$ cat src/rtl/spi_regs_pkg.sv
// Shared register map, bit positions and run-state encoding for the
// Avalon-MM SPI register block.
package spi_regs_pkg;

    // Word addresses
    localparam logic [7:0] ADDR_CONTROL = 8'h00;
    localparam logic [7:0] ADDR_STATUS  = 8'h01;
    localparam logic [7:0] ADDR_TXDATA  = 8'h02;
    localparam logic [7:0] ADDR_RXDATA  = 8'h03;
    localparam logic [7:0] ADDR_RESET   = 8'h04;
    localparam logic [7:0] ADDR_LEVELS  = 8'h05;

    // CONTROL bit positions
    localparam int CTRL_START       = 0;
    localparam int CTRL_CPOL        = 1;
    localparam int CTRL_CPHA        = 2;
    localparam int CTRL_IRQ_DONE_EN = 3;
    localparam int CTRL_IRQ_RX_EN   = 4;
    localparam int CTRL_CS_LSB      = 8;
    localparam int CTRL_CS_MSB      = 11;

    // STATUS bit positions
    localparam int STAT_BUSY     = 0;
    localparam int STAT_TX_FULL  = 1;
    localparam int STAT_TX_EMPTY = 2;
    localparam int STAT_RX_FULL  = 3;
    localparam int STAT_RX_EMPTY = 4;
    localparam int STAT_IRQ_DONE = 5;
    localparam int STAT_IRQ_RX   = 6;
    localparam int STAT_RX_OVF   = 7;
    localparam int STAT_TX_OVF   = 8;

    // Magic word that triggers the engine soft reset
    localparam logic [31:0] RESET_KEY = 32'hA5A5_A5A5;

    // Transfer run state
    typedef enum logic [1:0] {
        ST_IDLE  = 2'd0,
        ST_RUN   = 2'd1,
        ST_DRAIN = 2'd2
    } run_state_t;

endpackage

$ cat src/rtl/spi_sync_fifo.sv
// Single-clock FIFO with synchronous clear. Head word is shown combinationally
// (zero when empty). A push into a full FIFO succeeds only if a pop happens in
// the same cycle; otherwise it is dropped and 'overflow' pulses.
module spi_sync_fifo #(
    parameter int DATA_W = 32,
    parameter int DEPTH  = 8
) (
    input  logic                     clk,
    input  logic                     clr,
    input  logic                     push,
    input  logic [DATA_W-1:0]        push_data,
    input  logic                     pop,
    output logic [DATA_W-1:0]        head,
    output logic                     full,
    output logic                     empty,
    output logic [$clog2(DEPTH):0]   level,
    output logic                     overflow
);

    localparam int AW = $clog2(DEPTH);
    localparam logic [AW:0] FULL_CNT = (AW+1)'(DEPTH);

    logic [DATA_W-1:0] mem_r [DEPTH];
    logic [AW-1:0]     rd_ptr_r;
    logic [AW-1:0]     wr_ptr_r;
    logic [AW:0]       count_r;
    logic              do_push_s;
    logic              do_pop_s;

    assign empty     = (count_r == '0);
    assign full      = (count_r == FULL_CNT);
    assign level     = count_r;
    assign do_pop_s  = pop & ~empty;
    assign do_push_s = push & (~full | do_pop_s);
    assign overflow  = push & ~do_push_s;
    assign head      = empty ? '0 : mem_r[rd_ptr_r];

    // Pointer and occupancy bookkeeping
    always_ff @(posedge clk) begin
        if (clr) begin
            rd_ptr_r <= '0;
            wr_ptr_r <= '0;
            count_r  <= '0;
        end else begin
            if (do_push_s) begin
                wr_ptr_r <= wr_ptr_r + 1'b1;
            end
            if (do_pop_s) begin
                rd_ptr_r <= rd_ptr_r + 1'b1;
            end
            case ({do_push_s, do_pop_s})
                2'b10:   count_r <= count_r + 1'b1;
                2'b01:   count_r <= count_r - 1'b1;
                default: count_r <= count_r;
            endcase
        end
    end

    // Storage array write port
    always_ff @(posedge clk) begin
        if (do_push_s) begin
            mem_r[wr_ptr_r] <= push_data;
        end
    end

endmodule

$ cat src/rtl/avalon_spi_regs.sv
// Avalon-MM register front end for an SPI engine: control/status registers,
// TX/RX FIFOs, a run FSM, interrupt generation and a timed soft reset.
module avalon_spi_regs
    import spi_regs_pkg::*;
#(
    parameter  int DATA_W     = 32,
    parameter  int FIFO_DEPTH = 8,
    parameter  int NUM_CS     = 4,
    parameter  int RST_CYCLES = 64,
    localparam int CS_W       = (NUM_CS > 1) ? $clog2(NUM_CS) : 1
) (
    input  logic              clk,
    input  logic              hard_reset,
    input  logic              chip_select,
    input  logic [7:0]        address,
    input  logic              write,
    input  logic [31:0]       write_data,
    input  logic              read,
    output logic [31:0]       read_data,
    output logic              wait_request,
    output logic              irq,
    output logic              soft_reset,
    output logic              go_transfer,
    output logic              cpol,
    output logic              cpha,
    output logic [CS_W-1:0]   cs_sel,
    output logic [DATA_W-1:0] tx_data,
    output logic              tx_valid,
    input  logic              tx_ready,
    input  logic [DATA_W-1:0] rx_data,
    input  logic              rx_valid,
    input  logic              spi_busy
);

    localparam int          LVL_W    = $clog2(FIFO_DEPTH) + 1;
    localparam int          CNT_W    = $clog2(RST_CYCLES + 1);
    localparam logic [31:0] NUM_CS_U = 32'(NUM_CS);

    // Registers
    logic              soft_reset_r;
    logic [CNT_W-1:0]  rst_cnt_r;
    logic              read_pend_r;
    logic [31:0]       read_data_r;
    logic              cpol_r;
    logic              cpha_r;
    logic              irq_done_en_r;
    logic              irq_rx_en_r;
    logic [CS_W-1:0]   cs_sel_r;
    logic              irq_done_r;
    logic              irq_rx_r;
    logic              rx_ovf_r;
    logic              tx_ovf_r;
    logic              irq_r;
    run_state_t        state_r;
    logic              go_r;

    // Combinational signals
    logic              clr_s;
    logic              wr_s;
    logic              rd_start_s;
    logic              reset_hit_s;
    logic              start_s;
    logic              ctrl_wr_s;
    logic              status_w1c_s;
    logic              tx_push_s;
    logic              rx_pop_s;
    logic              rx_push_s;
    logic              done_s;
    logic              cs_ok_s;
    logic [DATA_W-1:0] tx_head_s;
    logic [DATA_W-1:0] rx_head_s;
    logic              tx_full_s, tx_empty_s, tx_ovf_s;
    logic              rx_full_s, rx_empty_s, rx_ovf_s;
    logic [LVL_W-1:0]  tx_level_s;
    logic [LVL_W-1:0]  rx_level_s;
    logic [31:0]       ctrl_rd_s;
    logic [31:0]       status_rd_s;
    logic [31:0]       rxdata_rd_s;
    logic [31:0]       levels_rd_s;
    logic [31:0]       rd_mux_s;

    // Bus decode; register writes are blocked while the soft reset runs
    assign wr_s         = chip_select & write & ~soft_reset_r;
    assign rd_start_s   = chip_select & read & ~read_pend_r;
    assign reset_hit_s  = wr_s & (address == ADDR_RESET) & (write_data == RESET_KEY);
    assign ctrl_wr_s    = wr_s & (address == ADDR_CONTROL);
    assign start_s      = ctrl_wr_s & write_data[CTRL_START];
    assign status_w1c_s = wr_s & (address == ADDR_STATUS);
    assign tx_push_s    = wr_s & (address == ADDR_TXDATA);
    assign rx_pop_s     = rd_start_s & (address == ADDR_RXDATA);
    assign rx_push_s    = rx_valid;
    assign cs_ok_s      = ({28'd0, write_data[CTRL_CS_MSB:CTRL_CS_LSB]} < NUM_CS_U);

    // The key write clears state on the same edge soft_reset rises
    assign clr_s  = hard_reset | soft_reset_r | reset_hit_s;
    assign done_s = (state_r == ST_DRAIN) & ~spi_busy;

    spi_sync_fifo #(.DATA_W(DATA_W), .DEPTH(FIFO_DEPTH)) u_tx_fifo (
        .clk       (clk),
        .clr       (clr_s),
        .push      (tx_push_s),
        .push_data (write_data[DATA_W-1:0]),
        .pop       (tx_ready),
        .head      (tx_head_s),
        .full      (tx_full_s),
        .empty     (tx_empty_s),
        .level     (tx_level_s),
        .overflow  (tx_ovf_s)
    );

    spi_sync_fifo #(.DATA_W(DATA_W), .DEPTH(FIFO_DEPTH)) u_rx_fifo (
        .clk       (clk),
        .clr       (clr_s),
        .push      (rx_push_s),
        .push_data (rx_data),
        .pop       (rx_pop_s),
        .head      (rx_head_s),
        .full      (rx_full_s),
        .empty     (rx_empty_s),
        .level     (rx_level_s),
        .overflow  (rx_ovf_s)
    );

    // Soft-reset pulse generator; only a hard reset can cut it short
    always_ff @(posedge clk) begin
        if (hard_reset) begin
            soft_reset_r <= 1'b0;
            rst_cnt_r    <= '0;
        end else if (reset_hit_s) begin
            soft_reset_r <= 1'b1;
            rst_cnt_r    <= CNT_W'(RST_CYCLES - 1);
        end else if (soft_reset_r) begin
            if (rst_cnt_r == '0) begin
                soft_reset_r <= 1'b0;
            end else begin
                rst_cnt_r <= rst_cnt_r - 1'b1;
            end
        end else begin
            rst_cnt_r <= rst_cnt_r;
        end
    end

    // Two-cycle read handshake: capture data and side effect on the first cycle
    always_ff @(posedge clk) begin
        if (hard_reset) begin
            read_pend_r <= 1'b0;
            read_data_r <= 32'd0;
        end else begin
            read_pend_r <= rd_start_s;
            if (rd_start_s) begin
                read_data_r <= rd_mux_s;
            end
        end
    end

    // CONTROL register fields; out-of-range slave indices are ignored
    always_ff @(posedge clk) begin
        if (clr_s) begin
            cpol_r        <= 1'b0;
            cpha_r        <= 1'b0;
            irq_done_en_r <= 1'b0;
            irq_rx_en_r   <= 1'b0;
            cs_sel_r      <= '0;
        end else if (ctrl_wr_s) begin
            cpol_r        <= write_data[CTRL_CPOL];
            cpha_r        <= write_data[CTRL_CPHA];
            irq_done_en_r <= write_data[CTRL_IRQ_DONE_EN];
            irq_rx_en_r   <= write_data[CTRL_IRQ_RX_EN];
            if (cs_ok_s) begin
                cs_sel_r <= write_data[CTRL_CS_LSB +: CS_W];
            end
        end
    end

    // Sticky STATUS flags; a new event in the clearing cycle wins over W1C
    always_ff @(posedge clk) begin
        if (clr_s) begin
            irq_done_r <= 1'b0;
            irq_rx_r   <= 1'b0;
            rx_ovf_r   <= 1'b0;
            tx_ovf_r   <= 1'b0;
        end else begin
            irq_done_r <= done_s | (irq_done_r & ~(status_w1c_s & write_data[STAT_IRQ_DONE]));
            irq_rx_r   <= (rx_push_s & ~rx_ovf_s) | (irq_rx_r & ~(status_w1c_s & write_data[STAT_IRQ_RX]));
            rx_ovf_r   <= rx_ovf_s | (rx_ovf_r & ~(status_w1c_s & write_data[STAT_RX_OVF]));
            tx_ovf_r   <= tx_ovf_s | (tx_ovf_r & ~(status_w1c_s & write_data[STAT_TX_OVF]));
        end
    end

    // Run FSM with registered go_transfer
    always_ff @(posedge clk) begin
        if (clr_s) begin
            state_r <= ST_IDLE;
            go_r    <= 1'b0;
        end else begin
            case (state_r)
                ST_IDLE: begin
                    if (start_s && !tx_empty_s) begin
                        state_r <= ST_RUN;
                        go_r    <= 1'b1;
                    end
                end
                ST_RUN: begin
                    if (tx_empty_s) begin
                        state_r <= ST_DRAIN;
                    end
                end
                ST_DRAIN: begin
                    if (!spi_busy) begin
                        state_r <= ST_IDLE;
                        go_r    <= 1'b0;
                    end
                end
                default: begin
                    state_r <= ST_IDLE;
                    go_r    <= 1'b0;
                end
            endcase
        end
    end

    // Registered interrupt line
    always_ff @(posedge clk) begin
        if (clr_s) begin
            irq_r <= 1'b0;
        end else begin
            irq_r <= (irq_done_r & irq_done_en_r) | (irq_rx_r & irq_rx_en_r);
        end
    end

    // Read-back images of CONTROL, STATUS, RXDATA and LEVELS
    always_comb begin
        ctrl_rd_s                            = 32'd0;
        ctrl_rd_s[CTRL_CPOL]                 = cpol_r;
        ctrl_rd_s[CTRL_CPHA]                 = cpha_r;
        ctrl_rd_s[CTRL_IRQ_DONE_EN]          = irq_done_en_r;
        ctrl_rd_s[CTRL_IRQ_RX_EN]            = irq_rx_en_r;
        ctrl_rd_s[CTRL_CS_LSB +: CS_W]       = cs_sel_r;
        status_rd_s                          = 32'd0;
        status_rd_s[STAT_BUSY]               = go_r;
        status_rd_s[STAT_TX_FULL]            = tx_full_s;
        status_rd_s[STAT_TX_EMPTY]           = tx_empty_s;
        status_rd_s[STAT_RX_FULL]            = rx_full_s;
        status_rd_s[STAT_RX_EMPTY]           = rx_empty_s;
        status_rd_s[STAT_IRQ_DONE]           = irq_done_r;
        status_rd_s[STAT_IRQ_RX]             = irq_rx_r;
        status_rd_s[STAT_RX_OVF]             = rx_ovf_r;
        status_rd_s[STAT_TX_OVF]             = tx_ovf_r;
        rxdata_rd_s                          = 32'd0;
        rxdata_rd_s[DATA_W-1:0]              = rx_head_s;
        levels_rd_s                          = 32'd0;
        levels_rd_s[LVL_W-1:0]               = tx_level_s;
        levels_rd_s[16 +: LVL_W]             = rx_level_s;
    end

    // Read data multiplexer; unmapped addresses read zero
    always_comb begin
        rd_mux_s = 32'd0;
        case (address)
            ADDR_CONTROL: rd_mux_s = ctrl_rd_s;
            ADDR_STATUS:  rd_mux_s = status_rd_s;
            ADDR_RXDATA:  rd_mux_s = rxdata_rd_s;
            ADDR_LEVELS:  rd_mux_s = levels_rd_s;
            default:      rd_mux_s = 32'd0;
        endcase
    end

    assign read_data    = read_data_r;
    assign wait_request = rd_start_s;
    assign irq          = irq_r;
    assign soft_reset   = soft_reset_r;
    assign go_transfer  = go_r;
    assign cpol         = cpol_r;
    assign cpha         = cpha_r;
    assign cs_sel       = cs_sel_r;
    assign tx_data      = tx_head_s;
    assign tx_valid     = ~tx_empty_s;

endmodule

$ cat config.mk
export PLATFORM = ihp-sg13g2
export DESIGN_NAME = avalon_spi_regs
export DESIGN_NICKNAME = d
export VERILOG_FILES = /design/src/rtl/spi_regs_pkg.sv /design/src/rtl/spi_sync_fifo.sv /design/src/rtl/avalon_spi_regs.sv
export SDC_FILE = /design/constraint.sdc
export NUM_CORES = 1
export LEC_CHECK = 0
export ABC_CLOCK_PERIOD_IN_PS = 5500
export BUFFER_PORTS_ARGS = -buffer_cell sg13g2_buf_2
export CORE_UTILIZATION = 65
export CTS_CLUSTER_DIAMETER = 100
export DETAILED_ROUTE_END_ITERATION = 8
export PLACE_DENSITY = 0.95
export SYNTH_ARGS = -nofsm -noshare
export SYNTH_HDL_FRONTEND = slang
export SYNTH_HIERARCHICAL = 1
export SYNTH_SLANG_ARGS = --single-unit
$ cat constraint.sdc
create_clock -name clk -period 5.5 [get_ports clk]
set_input_delay 0.55 -clock clk [delete_from_list [all_inputs] [get_ports clk]]
set_output_delay 0.55 -clock clk [all_outputs]
set_load 0.005 [all_outputs]
==> run metrics, run 1 <==
result of the run finished with violations; failing checks fanout limit; Total Routed Length 125000 um; GR Overflow Total 0; Initial Utilization 65.9%; Most used DFF post-synth dfrbpq_1; Fill cells 2403; Area Overhead vs Synth 17.0%; f_max 0.289 GHz; Switching Fraction 16.4%; PnR worst setup slack 2.04 ns; hold crit path type reg2reg; length of routed wiring on Metal2 61100 um; Clock Sinks 593; Port Buffer Count 152; cell taking the most area after synthesis dfrbpq_1; Die ar. 0.101 mm2; Worst-path clk slew 0.02 ns; Hold Path Cell Cnt 1; routed wl Metal4 15200 um; Total Neg Setup Slack 0 ns; critical path type in2reg; fin crit share 63.0%; CP bufs+invs 6; Post-Syn Area 0.0521 mm2; core box area 0.0791 mm2; post-CTS setup buffer count 0; RR Startpoint read_pend_r; top cells by area, synth dfrbpq_1 56%, mux2_1 21%, o21ai_1 3.2%, nand2b_1 3.0%, buf_8 1.9%; vias per std cell 7.11; GR Util All Layers 15.8%; wire per inst 38.7 um; maximum fanout along the worst path 8; ant diodes 0; clock power share 36.5%; Netlist cell types 39; Worst Setup End Kind flip-flop; n_taps 0; Vias 23000; Core Rows 74; Crit path largest cell delay 0.69 ns; worst-margin pin slew 1.33 ns; Cell Int Power 0.00909 W; vias in the first global route 22600; # DRC 0; worst reg2reg path endpoint u_rx_fifo/mem_r[1][26]; largest net degree at the start of global routing 17; Post-DP HPWL 78200 um; Place WS 2.08 ns; Reg power frac 58.4%; clock root buffer buf_16; final worst path period need 3.46 ns; clock insertion delay at the later pin of the skew report 0.34 ns; routability cong. 0.485; Post-Syn Instances 2394; Synth Register Bits 593; cts repair resizes 0; # setup viols final 0; Die X 318 um; post-synth top area share 55.7%; Static Leak 1680 nW; RSZ-0062 raised after global routing false; Power, Total 0.0109 W; Max-slew headroom 47.1%; CTS tree built; cell repeated most along the worst path buf_1; first-pass GRT wire length 185000 um; Slowest-stage cell, CP nor4_1; hold_buf cts 0; length of routed Metal3 wiring 48500 um; critical path depth 12; share of layout cells above drive strength 1 8.33%; Detail Route Antenna Nets 0; Worst Path Required 5.71 ns; io pins 153; max-fanout violation count 1; combinational share of power 5.0%; # nets final 3304; die height 318 um; worst setup path startpoint address[2]; initial antenna violation count 0; drt first pass iters 5; worst clock skew 0.0161 ns; final hold slack 0.313 ns; max cap viols 0; Critical Path End u_rx_fifo/mem_r[1][26]; Seq/Total Area, Yosys 55.7%; Register-to-Register Path Depth 10; Syn. warnings 5; syn avg cell area 21.8 um2; first-iteration detailed-routing DRC count 2420; power per cell area 178 mW/mm2; R2R Setup Slk 2.27 ns; NetSw 0.00178 W; Arrival @ worst endpoint 3.67 ns; Slew Viols, Final 0; Hold Vio Cnt, Final 0; TritonCTS buffer count 93; max layer used Metal5; Top delay family on crit path simple AND/OR/NAND/NOR gates; Worst VDD drop 5740 uV; CP Launch Type primary input; Longest Clk Path Bufs 3; cells along the critical path buf_2 -> nor2b_1 -> nand2_1 -> nor4_1 -> buf_1 -> inv_1 -> nand4_1 -> and4_1 -> buf_1 -> buf_1 -> buf_1 -> mux2_1; # H-tree levels 4
-- state kept, by name, indices dropped and copies added (netlist names), 2 cells and up, named ones only --
name	count
u_rx_fifo/mem_r	256
u_tx_fifo/mem_r	256
u_rx_fifo/wr_ptr_r	3
u_tx_fifo/wr_ptr_r	3
u_tx_fifo/level	4
u_rx_fifo/level	4
state_r	2
read_data	32
rst_cnt_r	7
u_rx_fifo/rd_ptr_r	3
cs_sel	2
u_tx_fifo/rd_ptr_r	3
-- per-layer routing --
| layer | vias up | GRT usage, % |
|---|---|---|
| Metal4 | 36 | 3.02 |
| Metal3 | 1851 | 21.5 |
| Metal5 | - | 0 |
| Metal2 | 11100 | 41.1 |
| Metal1 | 9973 | - |
-- cells by family (layout without fill, tap and decap cells) --
logic type                after synthesis  after routing  share of synthesized area, %
DFF                                   593            593                          55.7
buffers and inverters                 274            519                          6.13
xor gates and xnor gates               10             10                         0.278
and+or+nand+nor                       577            577                          10.1
AOI/OAI and AO/OA                     320            320                          6.27
muxes                                 617            617                          21.5
other                                   3            593                        0.0418
-- cell usage in the layout (no fill, tap or decap), drive strengths merged, types with 5 or more instances in the layout --
cell | netlist | final
a21oi | 23 | 23
nor4 | 46 | 46
nand4 | 12 | 12
o21ai | 182 | 182
dfrbpq | 593 | 593
buf | 241 | 485
or4 | 5 | 5
nor2 | 97 | 97
inv | 33 | 34
a221oi | 43 | 43
nand2b | 171 | 171
nor3 | 16 | 16
tiehi | 3 | 593
or3 | 5 | 5
nand3 | 51 | 51
and2 | 44 | 44
xnor2 | 6 | 6
nor2b | 48 | 48
mux2 | 617 | 617
a22oi | 69 | 69
nand2 | 65 | 65
nand3b | 7 | 7
-- worst min path at each step --
| stage | from | endpoint | slack [ns] |
|---|---|---|---|
| floorplan | read_data[1] | read_data[1] | 0.27 |
| global placement | read_data[4] | read_data[4] | 0.29 |
| CTS | read_data[2] | read_data[2] | 0.32 |
| finish | u_tx_fifo/mem_r[3][11] | u_tx_fifo/mem_r[3][11] | 0.31 |
| detailed placement | read_data[4] | read_data[4] | 0.29 |
| global route | u_tx_fifo/mem_r[5][25] | u_tx_fifo/mem_r[5][25] | 0.32 |
-- stage by stage --
stage	area [um2]	cells	util, %
global placement	56500	3129	71.4
global route	61000	3229	77.1
CTS	61000	3229	77.1
finish	61000	3229	77.1
floorplan	56400	2984	-
detailed placement	56500	3129	71.4
-- cell usage after synthesis (41+ instances only) --
cell,number
nor2b_1,47
nor2_1,97
a221oi_1,43
and2_1,42
buf_1,128
a22oi_1,69
nand2b_1,170
o21ai_1,182
nor4_1,42
dfrbpq_1,593
nand3_1,51
nand2_1,65
buf_8,41
mux2_1,617
-- power groups by stage --
stage               logic (W)  registers (W)  clock network [W]
global route         0.000585        0.00636            0.00410
global placement     0.000460        0.00636                  0
floorplan            0.000390        0.00632                  0
detailed placement   0.000482        0.00638                  0
finish               0.000546        0.00635            0.00397
CTS                  0.000516        0.00634            0.00395
-- cell type report --
| class | count | area (um2) | area share [%] |
|---|---|---|---|
| Clock buffer | 99 | 4490 | 7.36 |
| Clock inverter | 1 | 10.9 | 0.0179 |
| Inverter | 33 | 181 | 0.298 |
| Multi-Input combinational cell | 1524 | 19900 | 32.6 |
| Sequential cell | 593 | 29100 | 47.6 |
| Tie cell | 593 | 4300 | 7.06 |
| Timing Repair Buffer | 386 | 3080 | 5.05 |
Power figures use the tool's default switching activity.
==> run 2, diff against run 1 <==
--- a/config.mk
+++ b/config.mk
@@ -5,12 +5,13 @@
 export SDC_FILE = /design/constraint.sdc
 export NUM_CORES = 1
 export LEC_CHECK = 0
-export ABC_CLOCK_PERIOD_IN_PS = 5500
+export ABC_AREA = 1
+export ABC_CLOCK_PERIOD_IN_PS = 3100
 export BUFFER_PORTS_ARGS = -buffer_cell sg13g2_buf_2
-export CORE_UTILIZATION = 65
+export CORE_UTILIZATION = 55
 export CTS_CLUSTER_DIAMETER = 100
 export DETAILED_ROUTE_END_ITERATION = 8
-export PLACE_DENSITY = 0.95
+export PLACE_DENSITY = 0.86
 export SYNTH_ARGS = -nofsm -noshare
 export SYNTH_HDL_FRONTEND = slang
 export SYNTH_HIERARCHICAL = 1
==> constraint.sdc (replaced) <==
create_clock -name clk -period 3.1 [get_ports clk]
set_input_delay 0.31 -clock clk [delete_from_list [all_inputs] [get_ports clk]]
set_output_delay 0.31 -clock clk [all_outputs]
set_load 0.005 [all_outputs]
==> run metrics, run 2 <==
result of the run finished with violations; failing checks fanout limit; die height 345 um (+8.3%); Fill cells 4451 (+85%); first-iteration detailed-routing DRC count 2086 (-14%); ant diodes 0 (unchanged); n_taps 0 (unchanged); Core Rows 81 (+9.5%); Slew Viols, Final 0 (unchanged); NetSw 0.00383 W (+120%); Most Crowded Layer GR Metal2; Worst-path clk slew 0.02 ns (about the same); GR Layer Usage Metal2 29.6% (-12 points); syn avg cell area 15.9 um2 (-27%); final hold slack 0.163 ns (-0.150 ns); Most used DFF post-synth dfrbpq_1; Arrival @ worst endpoint 2.66 ns (-1.01 ns); # H-tree levels 4 (unchanged); PnR worst setup slack 0.630 ns (-1.41 ns); CP Launch Type flip-flop; Hold Vio Cnt, Final 0 (unchanged); # nets final 4320 (+31%); max cap viols 0 (unchanged); post-synth top area share 55.1% (-0.68 points); commonest non-fill, non-tap cell in the layout o21ai_1; critical path type reg2reg; hold crit path type in2reg; Crit path largest cell delay 0.33 ns (-0.36 ns); Clock Sinks 593 (unchanged); post-CTS setup buffer count 0 (unchanged); # DRC 0 (unchanged); wire per inst 25.0 um (-35%); Reg power frac 55.6% (-2.8 points); Metal4 GRT Util 0.666% (-2.4 points); f_max 0.405 GHz; GR Util All Layers 11.6% (-4.2 points); RSZ-0062 raised after global routing false; power per cell area 322 mW/mm2 (+81%); worst clock skew 0.0304 ns (+0.0142 ns); Post-Syn Area 0.0528 mm2 (+1.2%); Worst Setup End Kind flip-flop; Worst VDD drop 8220 uV (+43%); count leader, synth o21ai_1; Total Routed Length 106000 um (-15%); cts repair resizes 0 (unchanged); maximum fanout along the worst path 8 (unchanged); combinational share of power 10.0% (+5.0 points); fin cells 4245 (+31%); CP bufs+invs 4 (-2); Slowest-stage cell, CP nor3_2; first-pass GRT wire length 165000 um (-11%); worst-margin pin slew 0.660 ns (-0.666 ns); # setup viols final 0 (unchanged); fin area 0.0621 mm2 (+1.9%); Total Neg Setup Slack 0 ns (unchanged); R2R Setup Slk 0.63 ns (-1.64 ns); routability cong. 0.474 (-2.2%); Metal3 GRT Util 17.2% (-4.2 points); share of layout cells above drive strength 1 8.86% (+0.53 points); Synth Register Bits 593 (unchanged); GR Overflow Total 0 (unchanged); placed insts 4146 (+33%); clock root buffer buf_16; Cell Int Power 0.0162 W (+78%); Seq/Total Area, Yosys 55.1% (-0.68 points); top cells by area, synth dfrbpq_1 55%, o21ai_1 10%, a21oi_1 8.6%, nand2_1 6.0%, nor2_1 4.2%; Area Overhead vs Synth 17.8%; max-fanout violation count 1 (unchanged); Worst Path Required 3.29 ns (-2.42 ns); drt first pass iters 5 (unchanged); final worst path period need 2.47 ns; Longest Clk Path Bufs 3 (unchanged); core box area 0.0946 mm2 (+20%); hold_buf cts 0 (unchanged); Max-slew headroom 73.7% (+27 points); register area 0.0291 mm2 (unchanged); Port Buffer Count 152 (unchanged); Initial Utilization 55.8% (-10 points); TritonCTS buffer count 92 (-1.1%); synth cell count leaders 607 x o21ai_1, 593 x dfrbpq_1, 502 x a21oi_1; Post-DP Area 0.0577 mm2 (+2.2%); Syn. warnings 5 (unchanged); Die X 345 um (+8.3%); Detail Route Antenna Nets 0 (unchanged); commonest cells after routing, fill and taps aside 607 x o21ai_1, 593 x dfrbpq_1, 593 x tiehi; Top delay family on crit path simple AND/OR/NAND/NOR gates; Switching Fraction 19.1% (+2.8 points); io pins 153 (unchanged); Netlist cell types 31 (-21%); initial antenna violation count 0 (unchanged); vias in the first global route 24100 (+6.9%); Post-DP HPWL 79700 um (+1.9%); CTS tree built; Place WS 0.593 ns (-1.49 ns); clock insertion delay at the later pin of the skew report 0.35 ns (about the same); cells along the critical path inv_1 -> nand3_1 -> nor2_2 -> inv_1 -> nor3_1 -> and2_1 -> nand2b_2 -> nor3_2 -> buf_1 -> buf_1 -> nor2_1 -> a21oi_1; Post-Syn Instances 3321 (+39%); Die ar. 0.119 mm2 (+17%); cell taking the most area after synthesis dfrbpq_1; fin crit share 79.7%; vias per std cell 5.87 (-17%); largest net degree at the start of global routing 17 (unchanged); Vias 24900 (+8.5%); Static Leak 2420 nW (+44%); area of the multi-input gates 0.0185 mm2 (-6.9%); clock power share 34.4% (-2.1 points)
-- run 2: path summary, 6_finish.rpt --
check	end	depth (start not counted)	start
worst max-delay path	u_tx_fifo/mem_r[0][27]	12	soft_reset
worst min-delay path	u_rx_fifo/mem_r[4][17]	3	rx_data[17]
worst max register to register	u_tx_fifo/mem_r[0][27]	12	soft_reset
worst min register to register	flip-flop	1	u_rx_fifo/rd_ptr_r[2]
-- run 2: area by class of cell --
type | count | area share, %
sequential | 593 | 46.7
multi-input combinational | 2102 | 29.7
clock buffer | 98 | 7.15
tie | 593 | 6.93
timing repair buffer | 476 | 6.06
inverter | 382 | 3.36
clock inverter | 1 | 0.00876
-- run 2: metrics by stage --
| step | utilization, % | total power (W) |
|---|---|---|
| finish | 65.7 | 0.0200 |
| global route | 65.7 | 0.0206 |
| CTS | 65.7 | 0.0200 |
| detailed placement | 61.0 | 0.0132 |
| global placement | 61.0 | 0.0131 |
| floorplan | - | 0.0123 |
-- run 2: logic make-up (layout without fill, tap and decap cells) --
family | count (synthesis) | after routing | synth area share [%]
other cells | 3 | 593 | 0.0413
buf+inv | 623 | 957 | 9.88
simple gates | 908 | 908 | 13.7
compound gates | 1185 | 1185 | 21.1
flops | 593 | 593 | 55.1
xor+xnor | 9 | 9 | 0.248
-- run 2: power groups by stage --
stage | sequential (W) | combinational [W] | clock (W)
after floorplan | 0.0111 | 0.00125 | 0
after global placement | 0.0112 | 0.00189 | 0
after detailed placement | 0.0112 | 0.00195 | 0
after CTS | 0.0111 | 0.00198 | 0.00690
after global routing | 0.0112 | 0.00226 | 0.00717
final | 0.0111 | 0.00200 | 0.00688
-- run 2: worst min-delay path: cells and delay by family --
family | cells | cell delay [ns]
buf+inv | 1 | 0.08
compound gates | 1 | 0.04
simple gates | 1 | 0.04
-- run 2: metal layers --
layer,vias to the layer above,routed length [um]
Metal1,12700,-
Metal2,11200,55500
Metal3,1048,43500
Metal4,8,7270
Metal5,-,77
==> run 3, diff against run 2 <==
--- a/config.mk
+++ b/config.mk
@@ -6,12 +6,12 @@
 export NUM_CORES = 1
 export LEC_CHECK = 0
 export ABC_AREA = 1
-export ABC_CLOCK_PERIOD_IN_PS = 3100
+export ABC_CLOCK_PERIOD_IN_PS = 2400
 export BUFFER_PORTS_ARGS = -buffer_cell sg13g2_buf_2
-export CORE_UTILIZATION = 55
+export CORE_UTILIZATION = 61
 export CTS_CLUSTER_DIAMETER = 100
 export DETAILED_ROUTE_END_ITERATION = 8
-export PLACE_DENSITY = 0.86
+export PLACE_DENSITY = 0.9
 export SYNTH_ARGS = -nofsm -noshare
 export SYNTH_HDL_FRONTEND = slang
 export SYNTH_HIERARCHICAL = 1
==> constraint.sdc (replaced) <==
create_clock -name clk -period 2.4 [get_ports clk]
set_input_delay 0.24 -clock clk [delete_from_list [all_inputs] [get_ports clk]]
set_output_delay 0.24 -clock clk [all_outputs]
set_load 0.005 [all_outputs]
==> run metrics, run 3 (same netlist as run 2, synthesis figures left out) <==
commonest cells after routing, fill and taps aside 607 x o21ai_1, 593 x dfrbpq_1, 593 x tiehi; clock insertion delay at the later pin of the skew report 0.33 ns (-0.02 ns); combinational share of power 10.3% (+0.3 points); routability cong. 0.479 (+1.0%); fin crit share 91.7% (+12 points); # DRC 0 (unchanged); hold_buf cts 0 (unchanged); clock root buffer buf_16; fin area 0.0627 mm2 (+0.92%); Post-DP HPWL 82600 um (+3.6%); Worst VDD drop 6510 uV (-21%); Slowest-stage cell, CP nor4_1; Reg power frac 55.5% (about the same); Top delay family on crit path simple AND/OR/NAND/NOR gates; Clock Sinks 593 (unchanged); Longest Clk Path Bufs 3 (unchanged); Worst-path clk slew 0.02 ns (about the same); Worst Path Required 2.58 ns (-0.71 ns); vias per std cell 6.09 (+3.8%); Total Routed Length 114000 um (+6.8%); worst clock skew 0.0117 ns (-0.0186 ns); cts repair resizes 0 (unchanged); worst-margin pin slew 0.522 ns (-0.138 ns); TritonCTS buffer count 92 (unchanged); Die X 329 um (-4.5%); Post-DP Area 0.0582 mm2 (+0.89%); Initial Utilization 61.7% (+6.0 points); max-fanout violation count 1 (unchanged); cells along the critical path nand3b_1 -> nor4_1 -> buf_1 -> nand3b_1 -> and2_1 -> nand2_2 -> nor3_2 -> buf_1 -> buf_1 -> nand2_1 -> o21ai_1; result of the run finished with violations; first-pass GRT wire length 175000 um (+6.0%); clock power share 34.3% (about the same); Worst Setup End Kind flip-flop; post-CTS setup buffer count 0 (unchanged); power per cell area 414 mW/mm2 (+29%); Slew Viols, Final 0 (unchanged); NetSw 0.00504 W (+31%); share of layout cells above drive strength 1 9.66% (+0.80 points); Area Overhead vs Synth 18.8%; # nets final 4361 (+0.95%); wire per inst 26.5 um (+5.8%); Total Neg Setup Slack 0 ns (unchanged); Hold Vio Cnt, Final 0 (unchanged); critical path type reg2reg; commonest non-fill, non-tap cell in the layout o21ai_1; die height 329 um (-4.5%); f_max 0.455 GHz (+12%); Vias 26100 (+4.8%); final hold slack 0.113 ns (-0.0494 ns); hold crit path type in2reg; Arrival @ worst endpoint 2.38 ns (-0.28 ns); Power, Total 0.0260 W (+30%); n_taps 0 (unchanged); drt first pass iters 5 (unchanged); max cap viols 0 (unchanged); failing checks fanout limit; fin cells 4286 (+0.97%); Max-slew headroom 79.2% (+5.5 points); Port Buffer Count 152 (unchanged); # setup viols final 0 (unchanged); GR Util All Layers 13.5% (+1.9 points); final worst path period need 2.20 ns (-0.270 ns); initial antenna violation count 0 (unchanged); # H-tree levels 4 (unchanged); first-iteration detailed-routing DRC count 2140 (+2.6%); maximum fanout along the worst path 8 (unchanged); Switching Fraction 19.4% (+0.27 points); largest net degree at the start of global routing 17 (unchanged); core box area 0.0855 mm2 (-9.7%); GR Overflow Total 0 (unchanged); Die ar. 0.108 mm2 (-8.9%); Core Rows 77 (-4.9%); Crit path largest cell delay 0.29 ns (-0.04 ns); Static Leak 1870 nW (-23%); CP bufs+invs 3 (-1); vias in the first global route 25000 (+3.7%); placed insts 4184 (+0.92%); Detail Route Antenna Nets 0 (unchanged); cell repeated most along the worst path buf_1; RSZ-0062 raised after global routing false; ant diodes 0 (unchanged); Cell Int Power 0.0209 W (+29%); io pins 153 (unchanged); CTS tree built; CP Launch Type flip-flop
run 3: worst register-to-register path, delay by kind of cell, from the launching register on:
| kind | cells | stage delay (ns) |
|---|---|---|
| DFF | 1 | 0.18 |
| buffers and inverters | 3 | 0.61 |
| AOI/OAI and AO/OA | 1 | 0.07 |
| and+or+nand+nor | 7 | 1.21 |
run 3: final cells by class:
type                       instances  area [um2]
clock inverter                     1        7.26
clock buffer                      98        4450
timing repair buffer             517        4330
inverter                         382        2090
tie                              593        4300
fill                            3531       22800
sequential                       593       29100
multi-input combinational       2102       18500
run 3: through the flow:
stage | util [%] | worst slack (ns)
4_1_cts | 73.3 | 0.177
2_1_floorplan | - | 0.723
3_5_place_dp | 68.1 | 0.127
5_1_grt | 73.3 | 0.0596
3_3_place_gp | 68.1 | 0.270
6_report | 73.3 | 0.200
run 3: path summary, 6_finish.rpt:
check	start	endpoint	slack, ns	cells past startpoint
hold / removal	rx_data[7]	u_rx_fifo/mem_r[7][7]	0.11	3
hold reg to reg	rst_cnt_r[6]	rst_cnt_r[6]	0.28	2
setup reg to reg	read_pend_r	u_rx_fifo/mem_r[7][30]	0.20	11
setup / recovery	read_pend_r	u_rx_fifo/mem_r[7][30]	0.20	11
run 3: power by group through the flow:
stage	clock, W	sequential, W	combinational, W
CTS	0.00889	0.0144	0.00262
floorplan	0	0.0143	0.00161
global route	0.00923	0.0144	0.00296
finish	0.00890	0.0144	0.00267
global placement	0	0.0144	0.00247
detailed placement	0	0.0145	0.00256
run 3: layer usage:
metal   global-route usage, %  wire length [um]  up-vias
Metal1                      -                 -    12800
Metal2                   34.7             58200    11900
Metal3                   19.7             46000     1397
Metal4                   1.09              9230       14
Metal5                      0               101        -
